Note: the PDK is modified. The flow below ran on IHP SG13G2 with a modified .lib file, in which the cells' delays, pin capacitances and power were randomly rescaled. The results are therefore not those of the original IHP SG13G2. The other PDK files (.lef, .gds, wire RC) are unchanged.

**src/rtl/pio_fifo_pair.sv**
```systemverilog
// pio_fifo_pair: TX (host->machine) and RX (machine->host) FIFO pair for one
// PIO state machine. Two DEPTH-entry banks; either FIFO can borrow the other's
// bank for a 2*DEPTH capacity. Sticky over/underflow flags with write-1-to-clear.
//
// Ports:
//   clk, reset            clock, synchronous active-high reset
//   join_tx, join_rx      lend RX bank to TX / TX bank to RX (both = neither)
//   tx_push, tx_din       host write into TX
//   tx_pull               machine pops TX head
//   tx_dout/full/empty/level  TX show-ahead head word and status
//   rx_push, rx_din       machine write into RX
//   rx_pull               host pops RX head
//   rx_dout/full/empty/level  RX show-ahead head word and status
//   dbg_clr               write-1-to-clear {rx_under, rx_over, tx_under, tx_over}
//   dbg                   sticky flags {rx_under, rx_over, tx_under, tx_over}
module pio_fifo_pair #(
   parameter int unsigned WIDTH   = 32,
   parameter int unsigned DEPTH   = 4,
   parameter int unsigned LEVEL_W = $clog2(2*DEPTH)+1
) (
   input  logic               clk,
   input  logic               reset,
   input  logic               join_tx,
   input  logic               join_rx,
   input  logic               tx_push,
   input  logic [WIDTH-1:0]   tx_din,
   input  logic               tx_pull,
   output logic [WIDTH-1:0]   tx_dout,
   output logic               tx_full,
   output logic               tx_empty,
   output logic [LEVEL_W-1:0] tx_level,
   input  logic               rx_push,
   input  logic [WIDTH-1:0]   rx_din,
   input  logic               rx_pull,
   output logic [WIDTH-1:0]   rx_dout,
   output logic               rx_full,
   output logic               rx_empty,
   output logic [LEVEL_W-1:0] rx_level,
   input  logic [3:0]         dbg_clr,
   output logic [3:0]         dbg
);

   localparam int unsigned PTR_W   = $clog2(2*DEPTH);
   localparam int unsigned ENTRIES = 2*DEPTH;

   localparam logic [LEVEL_W-1:0] CAP_NORM  = LEVEL_W'(DEPTH);
   localparam logic [LEVEL_W-1:0] CAP_JOIN  = LEVEL_W'(ENTRIES);
   localparam logic [PTR_W-1:0]   BANK_FLIP = PTR_W'(DEPTH);

   // Unified storage: entries [0,DEPTH) are bank0, [DEPTH,2*DEPTH) are bank1.
   logic [WIDTH-1:0] mem [ENTRIES];

   // Effective mode {rx_joined, tx_joined}; both-set collapses to 00.
   logic [1:0] mode_d, mode_q;
   logic       flush;

   logic [LEVEL_W-1:0] tx_cap, rx_cap;
   logic [PTR_W-1:0]   tx_wr_q, tx_wr_d, tx_rd_q, tx_rd_d;
   logic [PTR_W-1:0]   rx_wr_q, rx_wr_d, rx_rd_q, rx_rd_d;
   logic [LEVEL_W-1:0] tx_lvl_q, tx_lvl_d, rx_lvl_q, rx_lvl_d;
   logic               tx_push_ok, tx_pull_ok, rx_push_ok, rx_pull_ok;
   logic [3:0]         dbg_q, dbg_d, dbg_set;

   // Advance a pointer modulo the current capacity.
   function automatic logic [PTR_W-1:0] ptr_inc(input logic [PTR_W-1:0] p,
                                                 input logic [LEVEL_W-1:0] cap);
      logic [LEVEL_W-1:0] nxt;
      nxt = LEVEL_W'(p) + LEVEL_W'(1);
      return (nxt == cap) ? '0 : nxt[PTR_W-1:0];
   endfunction

   assign mode_d = {join_rx & ~join_tx, join_tx & ~join_rx};
   assign flush  = (mode_d != mode_q);

   // Capacity follows the registered mode so it always matches pointer layout.
   always_comb begin
      tx_cap = CAP_NORM;
      rx_cap = CAP_NORM;
      if (mode_q[0]) begin
         tx_cap = CAP_JOIN;
         rx_cap = '0;
      end else if (mode_q[1]) begin
         tx_cap = '0;
         rx_cap = CAP_JOIN;
      end
   end

   assign tx_full  = (tx_lvl_q == tx_cap);
   assign tx_empty = (tx_lvl_q == '0);
   assign rx_full  = (rx_lvl_q == rx_cap);
   assign rx_empty = (rx_lvl_q == '0);
   assign tx_level = tx_lvl_q;
   assign rx_level = rx_lvl_q;
   assign dbg      = dbg_q;

   // TX starts in bank0; RX starts in bank1 (address MSB flipped).
   assign tx_dout = tx_empty ? '0 : mem[tx_rd_q];
   assign rx_dout = rx_empty ? '0 : mem[rx_rd_q ^ BANK_FLIP];

   // Accepts; everything is discarded during a mode-change flush.
   assign tx_pull_ok = tx_pull & ~tx_empty & ~flush;
   assign tx_push_ok = tx_push & (~tx_full | tx_pull_ok) & ~flush;
   assign rx_pull_ok = rx_pull & ~rx_empty & ~flush;
   assign rx_push_ok = rx_push & (~rx_full | rx_pull_ok) & ~flush;

   assign dbg_set = {rx_pull & rx_empty & ~flush,
                     rx_push & ~rx_push_ok & ~flush,
                     tx_pull & tx_empty & ~flush,
                     tx_push & ~tx_push_ok & ~flush};

   // Next-state for pointers, levels and flags.
   always_comb begin
      tx_wr_d  = tx_wr_q;
      tx_rd_d  = tx_rd_q;
      rx_wr_d  = rx_wr_q;
      rx_rd_d  = rx_rd_q;
      tx_lvl_d = tx_lvl_q;
      rx_lvl_d = rx_lvl_q;
      dbg_d    = (dbg_q & ~dbg_clr) | dbg_set;

      if (flush) begin
         tx_wr_d  = '0;
         tx_rd_d  = '0;
         rx_wr_d  = '0;
         rx_rd_d  = '0;
         tx_lvl_d = '0;
         rx_lvl_d = '0;
      end else begin
         if (tx_push_ok) tx_wr_d = ptr_inc(tx_wr_q, tx_cap);
         if (tx_pull_ok) tx_rd_d = ptr_inc(tx_rd_q, tx_cap);
         if (rx_push_ok) rx_wr_d = ptr_inc(rx_wr_q, rx_cap);
         if (rx_pull_ok) rx_rd_d = ptr_inc(rx_rd_q, rx_cap);
         if (tx_push_ok && !tx_pull_ok) tx_lvl_d = tx_lvl_q + LEVEL_W'(1);
         if (!tx_push_ok && tx_pull_ok) tx_lvl_d = tx_lvl_q - LEVEL_W'(1);
         if (rx_push_ok && !rx_pull_ok) rx_lvl_d = rx_lvl_q + LEVEL_W'(1);
         if (!rx_push_ok && rx_pull_ok) rx_lvl_d = rx_lvl_q - LEVEL_W'(1);
      end
   end

   // Control state registers.
   always_ff @(posedge clk) begin
      if (reset) begin
         mode_q   <= '0;
         tx_wr_q  <= '0;
         tx_rd_q  <= '0;
         rx_wr_q  <= '0;
         rx_rd_q  <= '0;
         tx_lvl_q <= '0;
         rx_lvl_q <= '0;
         dbg_q    <= '0;
      end else begin
         mode_q   <= mode_d;
         tx_wr_q  <= tx_wr_d;
         tx_rd_q  <= tx_rd_d;
         rx_wr_q  <= rx_wr_d;
         rx_rd_q  <= rx_rd_d;
         tx_lvl_q <= tx_lvl_d;
         rx_lvl_q <= rx_lvl_d;
         dbg_q    <= dbg_d;
      end
   end

   // Storage writes; banks never overlap between TX and RX in any mode.
   always_ff @(posedge clk) begin
      if (!reset) begin
         if (tx_push_ok) mem[tx_wr_q] <= tx_din;
         if (rx_push_ok) mem[rx_wr_q ^ BANK_FLIP] <= rx_din;
      end
   end

endmodule

```
**config.mk**
```make
export PLATFORM = ihp-sg13g2
export DESIGN_NAME = pio_fifo_pair
export DESIGN_NICKNAME = d
export VERILOG_FILES = /design/src/rtl/pio_fifo_pair.sv
export SDC_FILE = /design/constraint.sdc
export NUM_CORES = 1
export LEC_CHECK = 0
export ABC_AREA = 1
export BUFFER_PORTS_ARGS = -buffer_cell sg13g2_buf_2
export CORE_AREA = 20 20 285 288
export CTS_BUF_LIST = sg13g2_buf_4
export DETAILED_ROUTE_END_ITERATION = 8
export DIE_AREA = 0 0 305 308
export LIB_FILES = /design/modified/sg13g2_stdcell_typ_1p20V_25C.lib
export PLACE_DENSITY = 0.74
export SYNTH_ARGS = -nofsm -noshare
export SYNTH_HDL_FRONTEND = slang
export SYNTH_SLANG_ARGS = --single-unit
export TNS_END_PERCENT = 1
```
**constraint.sdc**
```tcl
create_clock -name clk -period 4.7 [get_ports clk]
set_input_delay 0.235 -clock clk [delete_from_list [all_inputs] [get_ports clk]]
set_output_delay 0.235 -clock clk [all_outputs]
set_load 0.01 [all_outputs]
```
**ihp-sg13g2_excerpts/config.mk**
```make
# Some lines of ihp-sg13g2/config.mk
# A value set with ?= is a default, which the design's own settings replace.
export DONT_USE_CELLS += \
sg13g2_lgcp_1 \
sg13g2_sighold \
sg13g2_slgcp_1 \
sg13g2_dfrbp_2
export MIN_ROUTING_LAYER    ?= Metal2
export MAX_ROUTING_LAYER    ?= Metal5
```
**ihp-sg13g2_excerpts/tech.lef**
```lef
# Some lines of ihp-sg13g2/lef/sg13g2_tech.lef
LAYER Metal2
  TYPE ROUTING ;
  DIRECTION VERTICAL ;
  PITCH 0.48 ;
  WIDTH 0.20 ;
END Metal2
LAYER Metal3
  TYPE ROUTING ;
  DIRECTION HORIZONTAL ;
  PITCH 0.42 ;
  WIDTH 0.20 ;
END Metal3
LAYER Metal4
  TYPE ROUTING ;
  DIRECTION VERTICAL ;
  PITCH 0.48 ;
  WIDTH 0.20 ;
END Metal4
LAYER Metal5
  TYPE ROUTING ;
  DIRECTION HORIZONTAL ;
  PITCH 0.42 ;
  WIDTH 0.20 ;
END Metal5
# Some lines of ihp-sg13g2/lef/sg13g2_stdcell.lef
SITE CoreSite
  CLASS CORE ;
  SIZE 0.48 BY 3.78 ;
END CoreSite
```
**ihp-sg13g2_excerpts/setRC.tcl**
```tcl
# Some lines of ihp-sg13g2/setRC.tcl
# kohm/um and pF/um, for estimates until the routed wires are extracted.
set_layer_rc -layer Metal2 -resistance 2.53519E-03 -capacitance 1.69121E-04
set_layer_rc -layer Metal3 -resistance 1.54329E-03 -capacitance 1.82832E-04
set_layer_rc -layer Metal4 -resistance 6.31424E-04 -capacitance 1.66454E-04
set_layer_rc -layer Metal5 -resistance 6.84051E-04 -capacitance 8.57431E-05
set_wire_rc -signal -resistance 2.07259E-03 -capacitance 1.73072E-04
set_wire_rc -clock -resistance 2.48603E-03 -capacitance 1.44812E-04
```
**ihp-sg13g2_excerpts/modified/cells.lib**
```liberty
/* modified .lib (not the original values) */
/* Excerpt of the modified library that the flow read. It holds, for a selection of cell families,
   the type with the most instances after synthesis (run 1). It also covers part of the worst setup
   path after synthesis (run 1). Some of that path's arcs have their delay table, with only the
   index points near the path's slews and loads. Of an arc's conditions, only those that set its
   delay on the path are kept. Further tables are examples, with their first few index points only.
   Other cells, attributes and tables are omitted. */
/* /design/modified/sg13g2_stdcell_typ_1p20V_25C.lib (modified) */
library (sg13g2_stdcell_typ_1p20V_25C) {
  delay_model : table_lookup;
  capacitive_load_unit (1,pf);
  leakage_power_unit : "1pW";
  time_unit : "1ns";
  voltage_unit : "1V";
  nom_voltage : 1.2;
  power_lut_template (POWER_7x7ds1) {
    variable_1 : input_transition_time;
    variable_2 : total_output_net_capacitance;
  }
  lu_table_template (TIMING_DELAY_7x7ds1) {
    variable_1 : input_net_transition;
    variable_2 : total_output_net_capacitance;
  }
  power_lut_template (passive_POWER_7x1ds1) {
    variable_1 : input_transition_time;
  }
  cell (sg13g2_a21oi_1) {
    area : 9.072;
    cell_leakage_power : 42.3565;
    pin (Y) {
      direction : "output";
      function : "!((A1*A2)+B1)";
      timing () {
        related_pin : "B1";
        timing_sense : negative_unate;
        timing_type : combinational;
        when : "(A1 * !A2)";
        cell_rise (TIMING_DELAY_7x7ds1) {
          index_1 ("0.0186, 0.0966, 0.174");
          index_2 ("0.001, 0.0234, 0.039");
          values ( \
            "0.0464644, 0.186776, 0.281883", \
            "0.0750479, 0.223775, 0.319142", \
            "0.0924659, 0.259059, 0.355421" \
          );
        }
      }
      internal_power () {
        related_pin : "B1";
        rise_power (POWER_7x7ds1) {
          index_1 ("0.0186, 0.0966");
          index_2 ("0.001, 0.0234, 0.039");
          values ( \
            "0.00127877, 0.00153391, 0.00151038", \
            "0.00124488, 0.00139201, 0.00141939" \
          );
        }
      }
    }
    pin (A1) {
      direction : "input";
      capacitance : 0.00271253;
      rise_capacitance : 0.00268733;
      fall_capacitance : 0.00273773;
    }
    pin (A2) {
      direction : "input";
      capacitance : 0.00274454;
      rise_capacitance : 0.00278624;
      fall_capacitance : 0.00270284;
    }
    pin (B1) {
      direction : "input";
      capacitance : 0.00259046;
      rise_capacitance : 0.00265392;
      fall_capacitance : 0.00252701;
    }
  }
  cell (sg13g2_and2_1) {
    area : 9.072;
    cell_leakage_power : 59.1723;
    pin (X) {
      direction : "output";
      function : "(A*B)";
      timing () {
        related_pin : "A";
        timing_sense : positive_unate;
        timing_type : combinational;
        cell_rise (TIMING_DELAY_7x7ds1) {
          index_1 ("0.0186, 0.0966");
          index_2 ("0.001, 0.0234");
          values ( \
            "0.0908276, 0.185062", \
            "0.134927, 0.230496" \
          );
        }
      }
    }
    pin (A) {
      direction : "input";
      capacitance : 0.00294937;
      rise_capacitance : 0.00295147;
      fall_capacitance : 0.00294726;
    }
    pin (B) {
      direction : "input";
      capacitance : 0.0029419;
      rise_capacitance : 0.00300382;
      fall_capacitance : 0.00287998;
    }
  }
  cell (sg13g2_buf_1) {
    area : 7.2576;
    cell_leakage_power : 41.9205;
    pin (X) {
      direction : "output";
      function : "A";
    }
    pin (A) {
      direction : "input";
      capacitance : 0.00203705;
      rise_capacitance : 0.00206346;
      fall_capacitance : 0.00201065;
    }
  }
  cell (sg13g2_buf_2) {
    area : 9.072;
    pin (X) {
      direction : "output";
      function : "A";
      timing () {
        related_pin : "A";
        timing_sense : positive_unate;
        timing_type : combinational;
        cell_fall (TIMING_DELAY_7x7ds1) {
          index_1 ("0.0186, 0.0966");
          index_2 ("0.001, 0.0468");
          values ( \
            "0.0622687, 0.125019", \
            "0.0992753, 0.163352" \
          );
        }
      }
    }
    pin (A) {
      direction : "input";
      capacitance : 0.00235733;
      rise_capacitance : 0.0023967;
      fall_capacitance : 0.00231797;
    }
  }
  cell (sg13g2_dfrbpq_1) {
    area : 48.9888;
    cell_leakage_power : 193.996;
    pin (Q) {
      direction : "output";
      function : "IQ";
      timing () {
        related_pin : "CLK";
        timing_sense : non_unate;
        timing_type : rising_edge;
        cell_rise (TIMING_DELAY_7x7ds1) {
          index_1 ("0.0186, 0.0966, 0.174");
          index_2 ("0.001, 0.0234");
          values ( \
            "0.159438, 0.225987", \
            "0.197761, 0.264896", \
            "0.223943, 0.290955" \
          );
        }
      }
    }
    pin (CLK) {
      direction : "input";
      capacitance : 0.00224344;
      rise_capacitance : 0.00240517;
      fall_capacitance : 0.00205475;
      internal_power () {
        rise_power (passive_POWER_7x1ds1) {
          index_1 ("0.0186, 0.0966");
          values ( \
            "0.00629668, 0.00607648" \
          );
        }
      }
    }
    pin (D) {
      direction : "input";
      capacitance : 0.00114989;
      rise_capacitance : 0.00114172;
      fall_capacitance : 0.00115807;
    }
    pin (RESET_B) {
      direction : "input";
      capacitance : 0.00412019;
      rise_capacitance : 0.00412824;
      fall_capacitance : 0.00411349;
    }
    ff (IQ,IQN) {
      clear : "RESET_B'";
      clocked_on : "CLK";
      next_state : "D";
    }
  }
  cell (sg13g2_inv_1) {
    area : 5.4432;
    cell_leakage_power : 34.0217;
    pin (Y) {
      direction : "output";
      function : "!(A)";
      timing () {
        related_pin : "A";
        timing_sense : negative_unate;
        timing_type : combinational;
        cell_fall (TIMING_DELAY_7x7ds1) {
          index_1 ("0.0186, 0.0966, 0.174");
          index_2 ("0.001, 0.0234");
          values ( \
            "0.023264, 0.0844134", \
            "0.0464305, 0.137884", \
            "0.058976, 0.177717" \
          );
        }
      }
    }
    pin (A) {
      direction : "input";
      capacitance : 0.00283878;
      rise_capacitance : 0.00289001;
      fall_capacitance : 0.00278755;
    }
  }
  cell (sg13g2_inv_2) {
    area : 7.2576;
    pin (Y) {
      direction : "output";
      function : "!(A)";
      timing () {
        related_pin : "A";
        timing_sense : negative_unate;
        timing_type : combinational;
        cell_rise (TIMING_DELAY_7x7ds1) {
          index_1 ("0.0186, 0.0966");
          index_2 ("0.001, 0.0468");
          values ( \
            "0.0209217, 0.0986335", \
            "0.0393863, 0.148258" \
          );
        }
      }
    }
    pin (A) {
      direction : "input";
      capacitance : 0.00561813;
      rise_capacitance : 0.00571864;
      fall_capacitance : 0.00551762;
    }
  }
  cell (sg13g2_mux2_1) {
    area : 18.144;
    cell_leakage_power : 98.5356;
    pin (X) {
      direction : "output";
      function : "(!S*A0)+(S*A1)";
      timing () {
        related_pin : "A0";
        timing_sense : positive_unate;
        timing_type : combinational;
        cell_rise (TIMING_DELAY_7x7ds1) {
          index_1 ("0.0186, 0.0966");
          index_2 ("0.001, 0.0234");
          values ( \
            "0.108867, 0.206182", \
            "0.157805, 0.255578" \
          );
        }
      }
    }
    pin (A0) {
      direction : "input";
      capacitance : 0.00316983;
      rise_capacitance : 0.00321823;
      fall_capacitance : 0.00312141;
    }
    pin (A1) {
      direction : "input";
      capacitance : 0.00328846;
      rise_capacitance : 0.00333667;
      fall_capacitance : 0.00324024;
    }
    pin (S) {
      direction : "input";
      capacitance : 0.00575735;
      rise_capacitance : 0.00581011;
      fall_capacitance : 0.00570459;
    }
  }
  cell (sg13g2_nand2_1) {
    area : 7.2576;
    cell_leakage_power : 39.8103;
    pin (Y) {
      direction : "output";
      function : "!(A*B)";
      internal_power () {
        related_pin : "B";
        rise_power (POWER_7x7ds1) {
          index_1 ("0.0186, 0.0966, 0.174");
          index_2 ("0.001, 0.0234, 0.039");
          values ( \
            "0.00172634, 0.00185691, 0.00183506", \
            "0.00159133, 0.00173643, 0.00174103", \
            "0.00169429, 0.00168186, 0.0017147" \
          );
        }
      }
    }
    pin (A) {
      direction : "input";
      capacitance : 0.00227988;
      rise_capacitance : 0.00231284;
      fall_capacitance : 0.00224693;
    }
    pin (B) {
      direction : "input";
      capacitance : 0.00235271;
      rise_capacitance : 0.00244586;
      fall_capacitance : 0.00225956;
    }
  }
  cell (sg13g2_nand2_2) {
    area : 10.8864;
    pin (Y) {
      direction : "output";
      function : "!(A*B)";
      timing () {
        related_pin : "A";
        timing_sense : negative_unate;
        timing_type : combinational;
        cell_rise (TIMING_DELAY_7x7ds1) {
          index_1 ("0.0186, 0.0966");
          index_2 ("0.001, 0.0468");
          values ( \
            "0.0312805, 0.13264", \
            "0.059627, 0.197909" \
          );
        }
      }
    }
    pin (A) {
      direction : "input";
      capacitance : 0.00441738;
      rise_capacitance : 0.00449053;
      fall_capacitance : 0.00434423;
    }
    pin (B) {
      direction : "input";
      capacitance : 0.00451337;
      rise_capacitance : 0.00470232;
      fall_capacitance : 0.00432442;
    }
  }
  cell (sg13g2_nor2_1) {
    area : 7.2576;
    cell_leakage_power : 38.1448;
    pin (Y) {
      direction : "output";
      function : "!(A+B)";
    }
    pin (A) {
      direction : "input";
      capacitance : 0.00310149;
      rise_capacitance : 0.00307242;
      fall_capacitance : 0.00313056;
    }
    pin (B) {
      direction : "input";
      capacitance : 0.00297744;
      rise_capacitance : 0.00305263;
      fall_capacitance : 0.00290225;
    }
  }
  cell (sg13g2_nor2_2) {
    area : 10.8864;
    pin (Y) {
      direction : "output";
      function : "!(A+B)";
      timing () {
        related_pin : "A";
        timing_sense : negative_unate;
        timing_type : combinational;
        cell_rise (TIMING_DELAY_7x7ds1) {
          index_1 ("0.0186, 0.0966");
          index_2 ("0.001, 0.0234");
          values ( \
            "0.0516069, 0.139126", \
            "0.0821738, 0.179336" \
          );
        }
      }
    }
    pin (A) {
      direction : "input";
      capacitance : 0.00591939;
      rise_capacitance : 0.00587275;
      fall_capacitance : 0.00596602;
    }
    pin (B) {
      direction : "input";
      capacitance : 0.00571641;
      rise_capacitance : 0.00586614;
      fall_capacitance : 0.00556666;
    }
  }
  cell (sg13g2_o21ai_1) {
    area : 9.072;
    cell_leakage_power : 64.5864;
    pin (Y) {
      direction : "output";
      function : "!((A1+A2)*B1)";
      timing () {
        related_pin : "A1";
        timing_sense : negative_unate;
        timing_type : combinational;
        cell_rise (TIMING_DELAY_7x7ds1) {
          index_1 ("0.0186, 0.0966, 0.174");
          index_2 ("0.001, 0.0234");
          values ( \
            "0.0915729, 0.306369", \
            "0.130627, 0.350764", \
            "0.156021, 0.388758" \
          );
        }
      }
    }
    pin (A1) {
      direction : "input";
      capacitance : 0.00350641;
      rise_capacitance : 0.00360275;
      fall_capacitance : 0.00341008;
    }
    pin (A2) {
      direction : "input";
      capacitance : 0.00347422;
      rise_capacitance : 0.00366864;
      fall_capacitance : 0.00327981;
    }
    pin (B1) {
      direction : "input";
      capacitance : 0.00333802;
      rise_capacitance : 0.0034316;
      fall_capacitance : 0.00324443;
    }
  }
  cell (sg13g2_or2_1) {
    area : 9.072;
    cell_leakage_power : 47.1069;
    pin (X) {
      direction : "output";
      function : "(A+B)";
      timing () {
        related_pin : "A";
        timing_sense : positive_unate;
        timing_type : combinational;
        cell_rise (TIMING_DELAY_7x7ds1) {
          index_1 ("0.0186, 0.0966, 0.174");
          index_2 ("0.001, 0.0234");
          values ( \
            "0.065949, 0.143139", \
            "0.109431, 0.187233", \
            "0.137471, 0.216291" \
          );
        }
      }
    }
    pin (A) {
      direction : "input";
      capacitance : 0.00212313;
      rise_capacitance : 0.002115;
      fall_capacitance : 0.00213124;
    }
    pin (B) {
      direction : "input";
      capacitance : 0.00197552;
      rise_capacitance : 0.00202011;
      fall_capacitance : 0.00193093;
    }
  }
  cell (sg13g2_tiehi) {
    area : 7.2576;
    cell_leakage_power : 42.9689;
    pin (L_HI) {
      direction : "output";
      function : "1";
    }
  }
  cell (sg13g2_xnor2_1) {
    area : 14.5152;
    cell_leakage_power : 148.023;
    pin (Y) {
      direction : "output";
      function : "!(A^B)";
      timing () {
        related_pin : "A";
        timing_sense : non_unate;
        timing_type : combinational;
        cell_rise (TIMING_DELAY_7x7ds1) {
          index_1 ("0.0186, 0.0966, 0.174");
          index_2 ("0.001, 0.0234, 0.039");
          values ( \
            "0.084314, 0.288943, 0.428338", \
            "0.127004, 0.338804, 0.478762", \
            "0.153523, 0.381869, 0.523037" \
          );
        }
      }
    }
    pin (A) {
      direction : "input";
      capacitance : 0.00579044;
      rise_capacitance : 0.00582463;
      fall_capacitance : 0.00575626;
    }
    pin (B) {
      direction : "input";
      capacitance : 0.00524096;
      rise_capacitance : 0.0052629;
      fall_capacitance : 0.00521902;
    }
  }
}
```
Results with the modified .lib:
* Word-level counts from Yosys, hierarchy flattened
Memory sizes are Yosys's and may differ from the RTL's. A register that Yosys moved wholly into a read port is not among the register bits.
Cells that the tools add are included.
** Storage, ports and cells
- Memories :: 1
- Bits of input ports :: 76
- Flip-flop bits (word level) :: 26
- Output and inout bits :: 80
- Memory bits (writable) :: 256
- Word-level logic and storage cells :: 93
** Cells by class
- Eq/ne operators :: 7
- Bitwise operators :: 34
- Add/subtract/negate cells :: 8
- Muxes and demuxes :: 22
- Reduce and logical (&&, ||, !) cells :: 13
** Memories
- mem :: words 8, bits a word 32, rd ports 2, clocked after memory_dff 1, write ports 2, RTL line 51 : logic [WIDTH-1:0] mem [ENTRIES];
** Operators with widths (count)
- $mux 32 :: 2
- $mux 4 :: 7
- $eq 4x4->1 :: 6
- $mux 3 :: 7
- $and 1x1->1 :: 18
- $add 3x1->4 const B :: 4
- $not 1->1 :: 11
- $add 4x1->4 const B :: 2
- $logic_not 4->1 :: 2
- $sub 4x1->4 const B :: 2
- $mux 1 :: 6
- $and 4x4->4 :: 1
- $logic_and 1x1->1 :: 4
- $logic_not 1->1 :: 4
- $not 4->4 :: 1
- $or 4x4->4 :: 1
- $reduce_bool 2->1 :: 2
- $ne 2x2->1 :: 1
- $or 1x1->1 :: 2
- $reduce_or 2->1 :: 1

* Longest topological paths before layout
Gate-level depths: netlist (run 1).
- Depth in word-level cells :: 12
- Mapped depth :: 19
- Depth with buffers taken out :: 14

* Worst setup path after synthesis (run 1)
No wires, ideal clock.
- Path kind :: input port to flip-flop
- From :: input port join_rx
- To :: memory mem[0][0]
- Path slack :: 2987 ps
- Buffers on the path :: 6
- Arrival time :: 1588 ps
- Cell stages on the path :: 19
- Required time :: 4575 ps
- Setup time :: 125 ps
- Path through :: inv_4 > a21oi_2 > nor2_2 > inv_1 > nor2_2 > nand3_1 > buf_2 > a21oi_2 > buf_8 > nand3_1 > buf_4 > inv_2 > nand2_1 > buf_4 > nand2_2 > buf_8 > buf_8 > nor2_1 > a21oi_1
** RTL lines
- from (decl) :: RTL line 24 : input logic join_rx,
- to (decl) :: RTL line 51

* Use of the excerpt's cells after synthesis (run 1)
** Instances and area
- a21oi_1 :: count 847, area 7684.0 um^2
- inv_1 :: count 407, area 2215.4 um^2
- nand2_1 :: count 347, area 2518.4 um^2
- nor2_1 :: count 314, area 2278.9 um^2
- dfrbpq_1 :: count 285, area 13961.8 um^2
- buf_1 :: count 217, area 1574.9 um^2
- o21ai_1 :: count 167, area 1515.0 um^2
- buf_2 :: count 55, area 499.0 um^2
- mux2_1 :: count 32, area 580.6 um^2
- nand2_2 :: count 20, area 217.7 um^2
- nor2_2 :: count 8, area 87.1 um^2
- inv_2 :: count 4, area 29.0 um^2
- xnor2_1 :: count 2, area 29.0 um^2
- and2_1 :: count 1, area 9.1 um^2
- or2_1 :: count 1, area 9.1 um^2
- tiehi :: count 1, area 7.3 um^2
- other types (16) :: count 401, area 4847.7 um^2
- total :: count 3109, area 38063.9 um^2

* Worst setup path after synthesis (run 1), arc by arc
No wires, ideal clock.
** Start of the path
- Path kind :: input port to flip-flop
- Input arrival :: 0.2350 ns
** Arcs
- inv_4 :: pins A -> Y, edges fall -> rise, input transition 0.0000 ns, output load 0.0097 pF, cell delay 0.0222 ns
- a21oi_2 :: pins A1 -> Y, edges rise -> fall, input transition 0.0168 ns, output load 0.0060 pF, cell delay 0.0483 ns
- nor2_2 :: pins A -> Y, edges fall -> rise, input transition 0.0390 ns, output load 0.0076 pF, cell delay 0.0861 ns
- inv_1 :: pins A -> Y, edges rise -> fall, input transition 0.0686 ns, output load 0.0056 pF, cell delay 0.0546 ns
- nor2_2 :: pins B -> Y, edges fall -> rise, input transition 0.0385 ns, output load 0.0069 pF, cell delay 0.0724 ns
- nand3_1 :: pins A -> Y, edges rise -> fall, input transition 0.0655 ns, output load 0.0023 pF, cell delay 0.1035 ns
- buf_2 :: pins A -> X, edges fall -> fall, input transition 0.0805 ns, output load 0.0159 pF, cell delay 0.1124 ns
- a21oi_2 :: pins A1 -> Y, edges fall -> rise, input transition 0.0398 ns, output load 0.0078 pF, cell delay 0.0735 ns
- buf_8 :: pins A -> X, edges rise -> rise, input transition 0.0737 ns, output load 0.0192 pF, cell delay 0.0916 ns
- nand3_1 :: pins A -> Y, edges rise -> fall, input transition 0.0262 ns, output load 0.0032 pF, cell delay 0.0916 ns
- buf_4 :: pins A -> X, edges fall -> fall, input transition 0.0853 ns, output load 0.0139 pF, cell delay 0.1056 ns
- inv_2 :: pins A -> Y, edges fall -> rise, input transition 0.0286 ns, output load 0.0051 pF, cell delay 0.0306 ns
- nand2_1 :: pins A -> Y, edges rise -> fall, input transition 0.0233 ns, output load 0.0032 pF, cell delay 0.0625 ns
- buf_4 :: pins A -> X, edges fall -> fall, input transition 0.0558 ns, output load 0.0201 pF, cell delay 0.0955 ns
- nand2_2 :: pins A -> Y, edges fall -> rise, input transition 0.0320 ns, output load 0.0078 pF, cell delay 0.0522 ns
- buf_8 :: pins A -> X, edges rise -> rise, input transition 0.0515 ns, output load 0.0305 pF, cell delay 0.0851 ns
- buf_8 :: pins A -> X, edges rise -> rise, input transition 0.0306 ns, output load 0.0305 pF, cell delay 0.0747 ns
- nor2_1 :: pins B -> Y, edges rise -> fall, input transition 0.0297 ns, output load 0.0025 pF, cell delay 0.0376 ns
- a21oi_1 :: pins B1 -> Y, edges fall -> rise, input transition 0.0332 ns, output load 0.0011 pF, cell delay 0.0527 ns
** End of the path
- Arrival time :: 1.5876 ns
- Required time :: 4.5749 ns
- Path slack :: 2.9873 ns

Results with the modified .lib:
==> flow_summary.json, run 1 <==
{
  "status": "finished clean",
  "gp_congestion": 0.533,
  "p_per_area_nw_per_um2": 99.3,
  "io_pins": 156,
  "p_leak_nw": 1230,
  "fin_area_um2": 41900,
  "setup_viol": 0,
  "cp-end-kind": "flop",
  "synthToLayoutAreaGrowth_pct": 10.1,
  "stdcell_count": 3650,
  "via_count": 23100,
  "placedCellCount": 3539,
  "crit-reg2reg-launch": "mode_q[0]",
  "drt_first_iter_violations": 1940,
  "cp-startpoint": "join_rx",
  "row_count": 70,
  "min_path_type": "in2reg",
  "synth_top_cells_by_count": "847 x a21oi_1, 407 x inv_1, 347 x nand2_1",
  "clk_pin_slew_worst_paths_ns": 0.05,
  "drive_above_1_share": 0.0830,
  "grtUsageTotal": 0.143,
  "dr.pass1.iters": 4,
  "synth.avg_cell_area_um2": 12.2,
  "place_area_um2": 40500,
  "wl_per_cell_um": 28.9,
  "maxSlewHeadroom": 0.709,
  "ys_warn_count": 1,
  "cpPeakStageDelay_ns": 0.68,
  "rsz0062_at_grt": "no",
  "min-delay-start": "rx_din[3]",
  "clockRootBuffer": "buf_4",
  "tightest_slew_ns": 0.730,
  "core_area_um2": 70000,
  "hold_viol_final": 0,
  "start_util": 0.544,
  "viasPerCell": 6.34,
  "post-synth-top-count-cell": "a21oi_1",
  "slew_viol_final": 0,
  "grt_pass1_wl_um": 157000,
  "wirelength_um": 105000,
  "worst_hold_slack_ns": 0.0466,
  "htreeDepth": 3,
  "ys_types": 32,
  "fmax_mhz": 302,
  "hpwl_um": 84800,
  "numCtsBuffers": 63,
  "grt_pass1_vias": 21700,
  "insertion_delay_ns": 0.46,
  "ctsLongestPathBuffers": 3,
  "taps": 0,
  "grt_max_degree": 9,
  "netlist_area_um2": 38100,
  "worstSetupPathType": "in2reg",
  "die_y_um": 308,
  "die_x_um": 305,
  "overflow": 0,
  "synth_seq_cells": 285,
  "maxCapViolations": 0,
  "cp_cell_sequence": "dlygate4sd3_1 -> buf_2 -> inv_4 -> a21oi_2 -> nor2_2 -> inv_1 -> nor2_2 -> nand3_1 -> a21oi_2 -> nand4_1 -> nand2_1 -> buf_2 -> buf_1 -> nor2_1 -> a21oi_1 -> inv_1",
  "route.detailed.drc": 0,
  "fin_setup_tns_ns": 0,
  "yosysSeqAreaShare": 0.367,
  "arrival_ns": 3.65,
  "yosys.area.top_type": "dfrbpq_1",
  "clock-sinks": 285,
  "multiInputGateArea_um2": 18300,
  "drv_fanout": 0,
  "antenna_found_initial": 0,
  "max-vdd-ir-drop_mv": 3.04,
  "seqCellArea_um2": 14000,
  "syn_inst": 3109,
  "final_net_count": 3693,
  "cts_tree": "done",
  "cp.required_ns": 5.04,
  "min_period_ns": 3.31,
  "yosys.area.top_type_share": 0.367,
  "antenna_left": 0,
  "critPathMaxFanout": 8,
  "diodes": 0,
  "cp_slowest_cell": "nand2_1",
  "min_period_over_period": 0.704,
  "finClkSkew_ns": 0.0375,
  "crit_path_start_kind": "input port",
  "ys.flop_type": "dfrbpq_1",
  "fillers": 4087,
  "synth.area.top_cells": "dfrbpq_1 37%, a21oi_1 20%, nand2_1 6.6%",
  "portBuffers": 155,
  "die_area_um2": 93900
}
==> where the power goes <==
group | internal, mW | switching, mW
sequential | 2.13 | 0.244
clock | 0.314 | 0.614
combinational | 0.272 | 0.592
==> path summary, 6_finish.rpt <==
path	to	depth (start not counted)	slack [ns]
min	mem[0][3]	3	0.05
min reg2reg	flop	2	0.31
max reg2reg	mem[7][7]	13	1.44
max	mem[7][7]	16	1.39
==> kinds of logic (layout without fill, tap and decap cells) <==
family                 after synthesis  in the layout  share of synthesized area
buffers and inverters              759           1016                      0.151
other                                1            285                   0.000191
AO/OA/AOI/OAI                     1120           1120                      0.276
multiplexers                        32             32                     0.0153
AND/OR/NAND/NOR                    909            909                      0.189
flip-flops                         285            285                      0.367
XOR/XNOR                             3              3                    0.00114
==> cell type report <==
class	instances	share of cell area
Timing Repair Buffer	500	0.0966
Sequential cell	285	0.333
Clock buffer	65	0.0225
Inverter	418	0.0556
Tie cell	285	0.0494
Multi-Input combinational cell	2064	0.438
Clock inverter	33	0.00498
==> routing by layer <==
layer,part of all wire,GRT usage,routed length (um),vias up
Metal4,0.098,0.0151,10300,31
Metal3,0.44,0.224,46100,1463
Metal1,-,-,-,11100
Metal5,0.0037,0.000834,392,-
Metal2,0.46,0.348,48500,10500
==> stage by stage <==
stage                     total power [mW]  setup WS, ns   util
after CTS                             4.13          1.54  0.596
after global placement                3.17          1.63  0.579
after global routing                  4.41          1.22  0.599
after detailed placement              3.22          1.47  0.579
after floorplan                       2.84          2.99      -
final                                 4.16          1.39  0.599
==> flip-flops by register name, indices dropped and copies added (netlist names), named ones only <==
register / count
tx_wr_q: 3
mode_q: 2
tx_level: 4
rx_wr_q: 3
rx_level: 4
rx_rd_q: 3
dbg: 4
tx_rd_q: 3
mem: 256
==> repair_timing <==
item	4_1_cts	5_1_grt
hold buffers	1	12
setup buffers	0	0
endpoints found under the hold margin	1	13
gates resized for setup	0	0
==> cell usage in the layout, fill, tap and decap left out, types with 32 or more instances in the layout <==
cell type  instances
a21oi_1          847
a221oi_1          35
a22oi_1           59
buf_1            330
buf_2            156
buf_4             65
dfrbpq_1         285
inv_1            424
mux2_1            32
nand2_1          347
nand3_1           52
nor2_1           314
nor2b_1           71
nor3_1            73
o21ai_1          167
tiehi            285
==> worst max-delay path, delay by kind of cell <==
family,cells,cell delay [ns]
AO/OA/AOI/OAI,3,0.42
buffers and inverters,7,1.11
AND/OR/NAND/NOR,6,1.89
No activity file was read; power rests on OpenSTA's default activity.
==> run 2, diff against run 1 <==
--- a/config.mk
+++ b/config.mk
@@ -12,7 +12,7 @@
 export DETAILED_ROUTE_END_ITERATION = 8
 export DIE_AREA = 0 0 305 308
 export LIB_FILES = /design/modified/sg13g2_stdcell_typ_1p20V_25C.lib
-export PLACE_DENSITY = 0.74
+export PLACE_DENSITY = 0.77
 export SYNTH_ARGS = -nofsm -noshare
 export SYNTH_HDL_FRONTEND = slang
 export SYNTH_SLANG_ARGS = --single-unit
==> constraint.sdc (replaced) <==
create_clock -name clk -period 3.03 [get_ports clk]
set_input_delay 0.1515 -clock clk [delete_from_list [all_inputs] [get_ports clk]]
set_output_delay 0.1515 -clock clk [all_outputs]
set_load 0.01 [all_outputs]
Results with the modified .lib:
==> run 2 against run 1 <==
  * Register-to-register slack got worse by 1.3 ns
  * Flip-flop and latch count did not move
  * Setup slack got worse by 1.2 ns
  * Critical path depth fell by 3
  * Die area did not move
  * Non-clock buffer count rose by 61
  * Design area rose by 2.0%
  * Critical path type is now reg2reg
  * Largest power group unchanged
==> flow_summary.json, run 2 (same netlist as run 1, synthesis figures left out) <==
{
  "crit_path_start_kind": "flop",
  "place_area_um2": 40800,
  "clockRootBuffer": "buf_4",
  "p_per_area_nw_per_um2": 151,
  "io_pins": 156,
  "grtUsageTotal": 0.144,
  "clock-sinks": 285,
  "largest_reg_flops": 256,
  "final_common_cell": "a21oi_1",
  "p_switching_mw": 2.23,
  "min_to": "mem[2][20]",
  "seqCellArea_um2": 14000,
  "clk_pin_slew_worst_paths_ns": 0.05,
  "clkPwrFrac": 0.222,
  "pwr-share-comb": 0.212,
  "numCtsBuffers": 64,
  "grt_max_degree": 9,
  "fin_area_um2": 42700,
  "switching_share": 0.345,
  "final_cell_mix": "847 x a21oi_1, 424 x inv_1, 347 x nand2_1",
  "route.detailed.drc": 0,
  "tightest_slew_ns": 0.521,
  "grt_pass1_wl_um": 158000,
  "core_area_um2": 70000,
  "dr.pass1.iters": 5,
  "worstSetupPathType": "reg2reg",
  "start_util": 0.544,
  "synthToLayoutAreaGrowth_pct": 12.3,
  "setup_viol": 0,
  "min-delay-start": "tx_din[20]",
  "diodes": 0,
  "antenna_left": 0,
  "maxCapViolations": 0,
  "regMostFlops": "mem",
  "wl_per_cell_um": 28.4,
  "critPathMaxFanout": 8,
  "taps": 0,
  "crit-reg2reg-launch": "mode_q[0]",
  "gp_congestion": 0.545,
  "p_leak_nw": 1210,
  "worst_hold_slack_ns": 0.0279,
  "overflow": 0,
  "cp.required_ns": 3.34,
  "min_period_over_period": 0.949,
  "reg2reg_depth": 13,
  "fillers": 3975,
  "maxSlewHeadroom": 0.792,
  "cp-end-kind": "flop",
  "insertion_delay_ns": 0.45,
  "drt_first_iter_violations": 1781,
  "drv_fanout": 0,
  "drive_above_1_share": 0.0892,
  "multiInputGateArea_um2": 18300,
  "antenna_found_initial": 0,
  "slew_viol_final": 0,
  "stdcell_count": 3711,
  "hpwl_um": 84300,
  "fmax_mhz": 348,
  "portBuffers": 155,
  "row_count": 70,
  "r2r_slack_ns": 0.15,
  "wirelength_um": 105000,
  "max-vdd-ir-drop_mv": 3.59,
  "rr_endpoint": "mem[3][30]",
  "min_path_type": "in2reg",
  "htreeDepth": 3,
  "die_y_um": 308,
  "grt_pass1_vias": 21900,
  "intPower_mw": 4.22,
  "ctsLongestPathBuffers": 3,
  "min_period_ns": 2.88,
  "rsz0062_at_grt": "yes",
  "die_x_um": 305,
  "arrival_ns": 3.19,
  "placedCellCount": 3567,
  "hold_viol_final": 0,
  "total_power_mw": 6.46,
  "finClkSkew_ns": 0.0216,
  "die_area_um2": 93900,
  "final_net_count": 3755,
  "status": "finished clean",
  "fin_setup_tns_ns": 0,
  "hold_depth": 5,
  "p_seq_frac": 0.565,
  "viasPerCell": 6.30,
  "via_count": 23400,
  "cts_tree": "done"
}
==> run 2: power groups by stage <==
stage	sequential [mW]	combinational, mW	clock (mW)
final	3.65	1.37	1.44
after global routing	3.69	1.55	1.57
after CTS	3.64	1.33	1.41
after detailed placement	3.67	1.30	0
after global placement	3.65	1.24	0
after floorplan	3.51	0.896	0
==> run 2: area by class of cell <==
cell class	instances	area share
multi-input cells	2064	0.429
flip-flops and latches	285	0.327
repair buffers	561	0.114
inverters	418	0.0545
tie cells	285	0.0484
clock buffers	65	0.0221
clock inverters	33	0.00497
==> run 2: stage by stage <==
step                setup WS (ns)  utilization
floorplan                    1.32            -
detailed placement          0.129        0.583
finish                      0.155        0.611
global route              -0.0145        0.611
CTS                         0.119        0.609
global placement            0.200        0.583
==> run 2: layer usage <==
metal   global-route usage  up-vias  part of all wire  routed length [um]
Metal5             0.00131        -            0.0058                 613
Metal4              0.0161       64             0.096               10100
Metal3               0.231     1444              0.45               47400
Metal2               0.339    10600              0.45               47300
Metal1                   -    11300                 -                   -
==> run 2: repair_timing <==
item / 4_1_cts / 5_1_grt
hold buffers: 40 / 4
setup buffers: 0 / 2
gates resized for setup: 0 / 0
endpoints found under the setup margin: 0 / 42
endpoints found under the hold margin: 81 / 5
==> run 2: worst max-delay path by stage <==
stage                start  depth (start not counted)          to
3_3_place_gp       join_rx                         13   mem[5][1]
5_1_grt          mode_q[0]                         14  mem[3][14]
2_1_floorplan  tx_level[0]                         16  mem[0][10]
6_report         mode_q[0]                         13  mem[3][30]
3_5_place_dp       join_rx                         13  mem[5][15]
4_1_cts          mode_q[0]                         11  mem[5][15]
==> run 2: critical path, stage by stage, from the launching register on <==
cell	delay [ns]
dfrbpq_1	0.24
nor2_2	0.11
inv_4	0.07
a21oi_2	0.05
nor2_2	0.10
nand2_1	0.33
nor3_2	0.29
buf_1	0.24
and2_1	0.22
buf_1	0.26
buf_1	0.32
buf_1	0.28
a21oi_1	0.13
a21oi_1	0.10
==> run 3, diff against run 2 <==
--- a/config.mk
+++ b/config.mk
@@ -12,7 +12,7 @@
 export DETAILED_ROUTE_END_ITERATION = 8
 export DIE_AREA = 0 0 305 308
 export LIB_FILES = /design/modified/sg13g2_stdcell_typ_1p20V_25C.lib
-export PLACE_DENSITY = 0.77
+export PLACE_DENSITY = 0.74
 export SYNTH_ARGS = -nofsm -noshare
 export SYNTH_HDL_FRONTEND = slang
 export SYNTH_SLANG_ARGS = --single-unit
==> constraint.sdc (replaced) <==
create_clock -name clk -period 3.45 [get_ports clk]
set_input_delay 0.1725 -clock clk [delete_from_list [all_inputs] [get_ports clk]]
set_output_delay 0.1725 -clock clk [all_outputs]
set_load 0.01 [all_outputs]
Results with the modified .lib:
==> run 3 against run 2 <==
  * Flip-flop and latch count is the same
  * Die area is the same
  * Sequential power shrank 11%
  * Via count shrank 0.26%
  * Routed wire length grew 1.2%
  * Clock skew grew 0.0072 ns
  * Critical path type unchanged
  * Largest cell class unchanged
  * Highest routed layer unchanged
==> flow_summary.json, run 3 (same netlist as run 1, synthesis figures left out) <==
{
  "status": "finished clean",
  "die_x_um": 305,
  "regMostFlops": "mem",
  "hpwl_um": 86300,
  "crit_path_start_kind": "flop",
  "clockRootBuffer": "buf_4",
  "grtUsageTotal": 0.146,
  "worstSetupPathType": "reg2reg",
  "hold_viol_final": 0,
  "antenna_left": 0,
  "setup_ws_ns": 0.498,
  "reg2reg_depth": 14,
  "insertion_delay_ns": 0.45,
  "dp_slack_ns": 0.520,
  "synthToLayoutAreaGrowth_pct": 11.7,
  "cp-startpoint": "mode_q[0]",
  "critPathMaxFanout": 8,
  "maxSlewHeadroom": 0.781,
  "via_count": 23300,
  "io_pins": 156,
  "finClkSkew_ns": 0.0289,
  "endpoint": "mem[0][14]",
  "portBuffers": 155,
  "gp_congestion": 0.536,
  "start_util": 0.544,
  "diodes": 0,
  "grt_max_degree": 9,
  "post-cts-setup-buffers": 0,
  "drv_fanout": 0,
  "min_period_ns": 2.95,
  "drt_first_iter_violations": 1831,
  "fmax_mhz": 339,
  "taps": 0,
  "crit-reg2reg-launch": "mode_q[0]",
  "antenna_found_initial": 0,
  "r2r_slack_ns": 0.50,
  "ctsLongestPathBuffers": 3,
  "wl_per_cell_um": 28.8,
  "overflow": 0,
  "htreeDepth": 3,
  "drive_above_1_share": 0.0852,
  "min_path_type": "in2reg",
  "cp-end-kind": "flop",
  "core_area_um2": 70000,
  "cts_tree": "done",
  "wirelength_um": 107000,
  "fin_setup_tns_ns": 0,
  "cp.required_ns": 3.76,
  "dr.pass1.iters": 5,
  "die_area_um2": 93900,
  "min_period_over_period": 0.856,
  "largest_reg_flops": 256,
  "route.detailed.drc": 0,
  "final_net_count": 3744,
  "arrival_ns": 3.26,
  "slew_viol_final": 0,
  "setup_viol": 0,
  "numCtsBuffers": 63,
  "grt_pass1_vias": 22200,
  "max-vdd-ir-drop_mv": 7.64,
  "rr_endpoint": "mem[0][14]",
  "fillers": 4062,
  "tightest_slew_ns": 0.550,
  "final_common_cell": "a21oi_1",
  "seqCellArea_um2": 14000,
  "grt_pass1_wl_um": 160000,
  "final_cell_mix": "847 x a21oi_1, 427 x inv_1, 350 x buf_1",
  "multiInputGateArea_um2": 18300,
  "die_y_um": 308,
  "clock-sinks": 285,
  "p_leak_nw": 1210,
  "row_count": 70,
  "rsz0062_at_grt": "no",
  "p_per_area_nw_per_um2": 135,
  "maxCapViolations": 0,
  "viasPerCell": 6.28,
  "clk_pin_slew_worst_paths_ns": 0.05
}
==> run 3: repair_timing <==
item,CTS,global route
endpoints found under the hold margin,42,6
hold buffers,30,5
gates resized for setup,0,0
==> run 3: worst min-delay path by stage <==
| stage | from | to | slack [ns] | cells past startpoint |
|---|---|---|---|---|
| floorplan | tx_rd_q[2] | flop | 0.28 | 2 |
| global placement | tx_rd_q[2] | tx_rd_q[2] | 0.30 | 2 |
| detailed placement | tx_rd_q[2] | tx_rd_q[2] | 0.31 | 2 |
| CTS | rx_din[0] | mem[0][0] | 0.0006 | 3 |
| global route | tx_din[30] | mem[7][30] | 0.004 | 3 |
| finish | tx_din[30] | mem[7][30] | 0.03 | 3 |
==> run 3: worst max-delay path: stages (launching register included) <==
cell,delay (ns)
dfrbpq_1,0.24
nor2_2,0.11
inv_4,0.06
a21oi_2,0.05
nor2_2,0.11
nand3_1,0.31
a21oi_2,0.23
nand3_1,0.35
inv_2,0.10
nand2_1,0.36
nand2_2,0.30
buf_1,0.26
buf_1,0.21
nor2_1,0.08
a21oi_1,0.07
==> run 3: metal layers <==
metal	part of all wire	wire length (um)	track usage	vias to the layer above
Metal1	-	-	-	11200
Metal2	0.45	48400	0.347	10700
Metal3	0.46	48800	0.239	1384
Metal4	0.086	9230	0.00752	41
Metal5	0.0032	341	0.000326	-
==> run 3: layout make-up <==
class	instances	area share
Clock buffer	65	0.0222
Timing Repair Buffer	551	0.109
Tie cell	285	0.0486
Multi-Input combinational cell	2064	0.431
Inverter	418	0.0547
Clock inverter	40	0.00597
Sequential cell	285	0.328
==> run 3: where the power goes <==
group	switching [mW]	total [mW]	internal, mW
Sequential	0.345	3.24	2.90
Clock	0.864	1.30	0.433
Combinational	0.822	1.20	0.379
==> run 3: through the flow <==
stage,utilization,hold WS [ns],instances,instance area [um^2],total power [mW]
after floorplan,-,0.282,3393,40100,3.87
after global placement,0.583,0.301,3568,40800,4.35
after detailed placement,0.583,0.310,3568,40800,4.40
after CTS,0.607,0.000580,3703,42500,5.67
after global routing,0.608,0.00374,3708,42500,6.06
final,0.608,0.0324,3708,42500,5.74
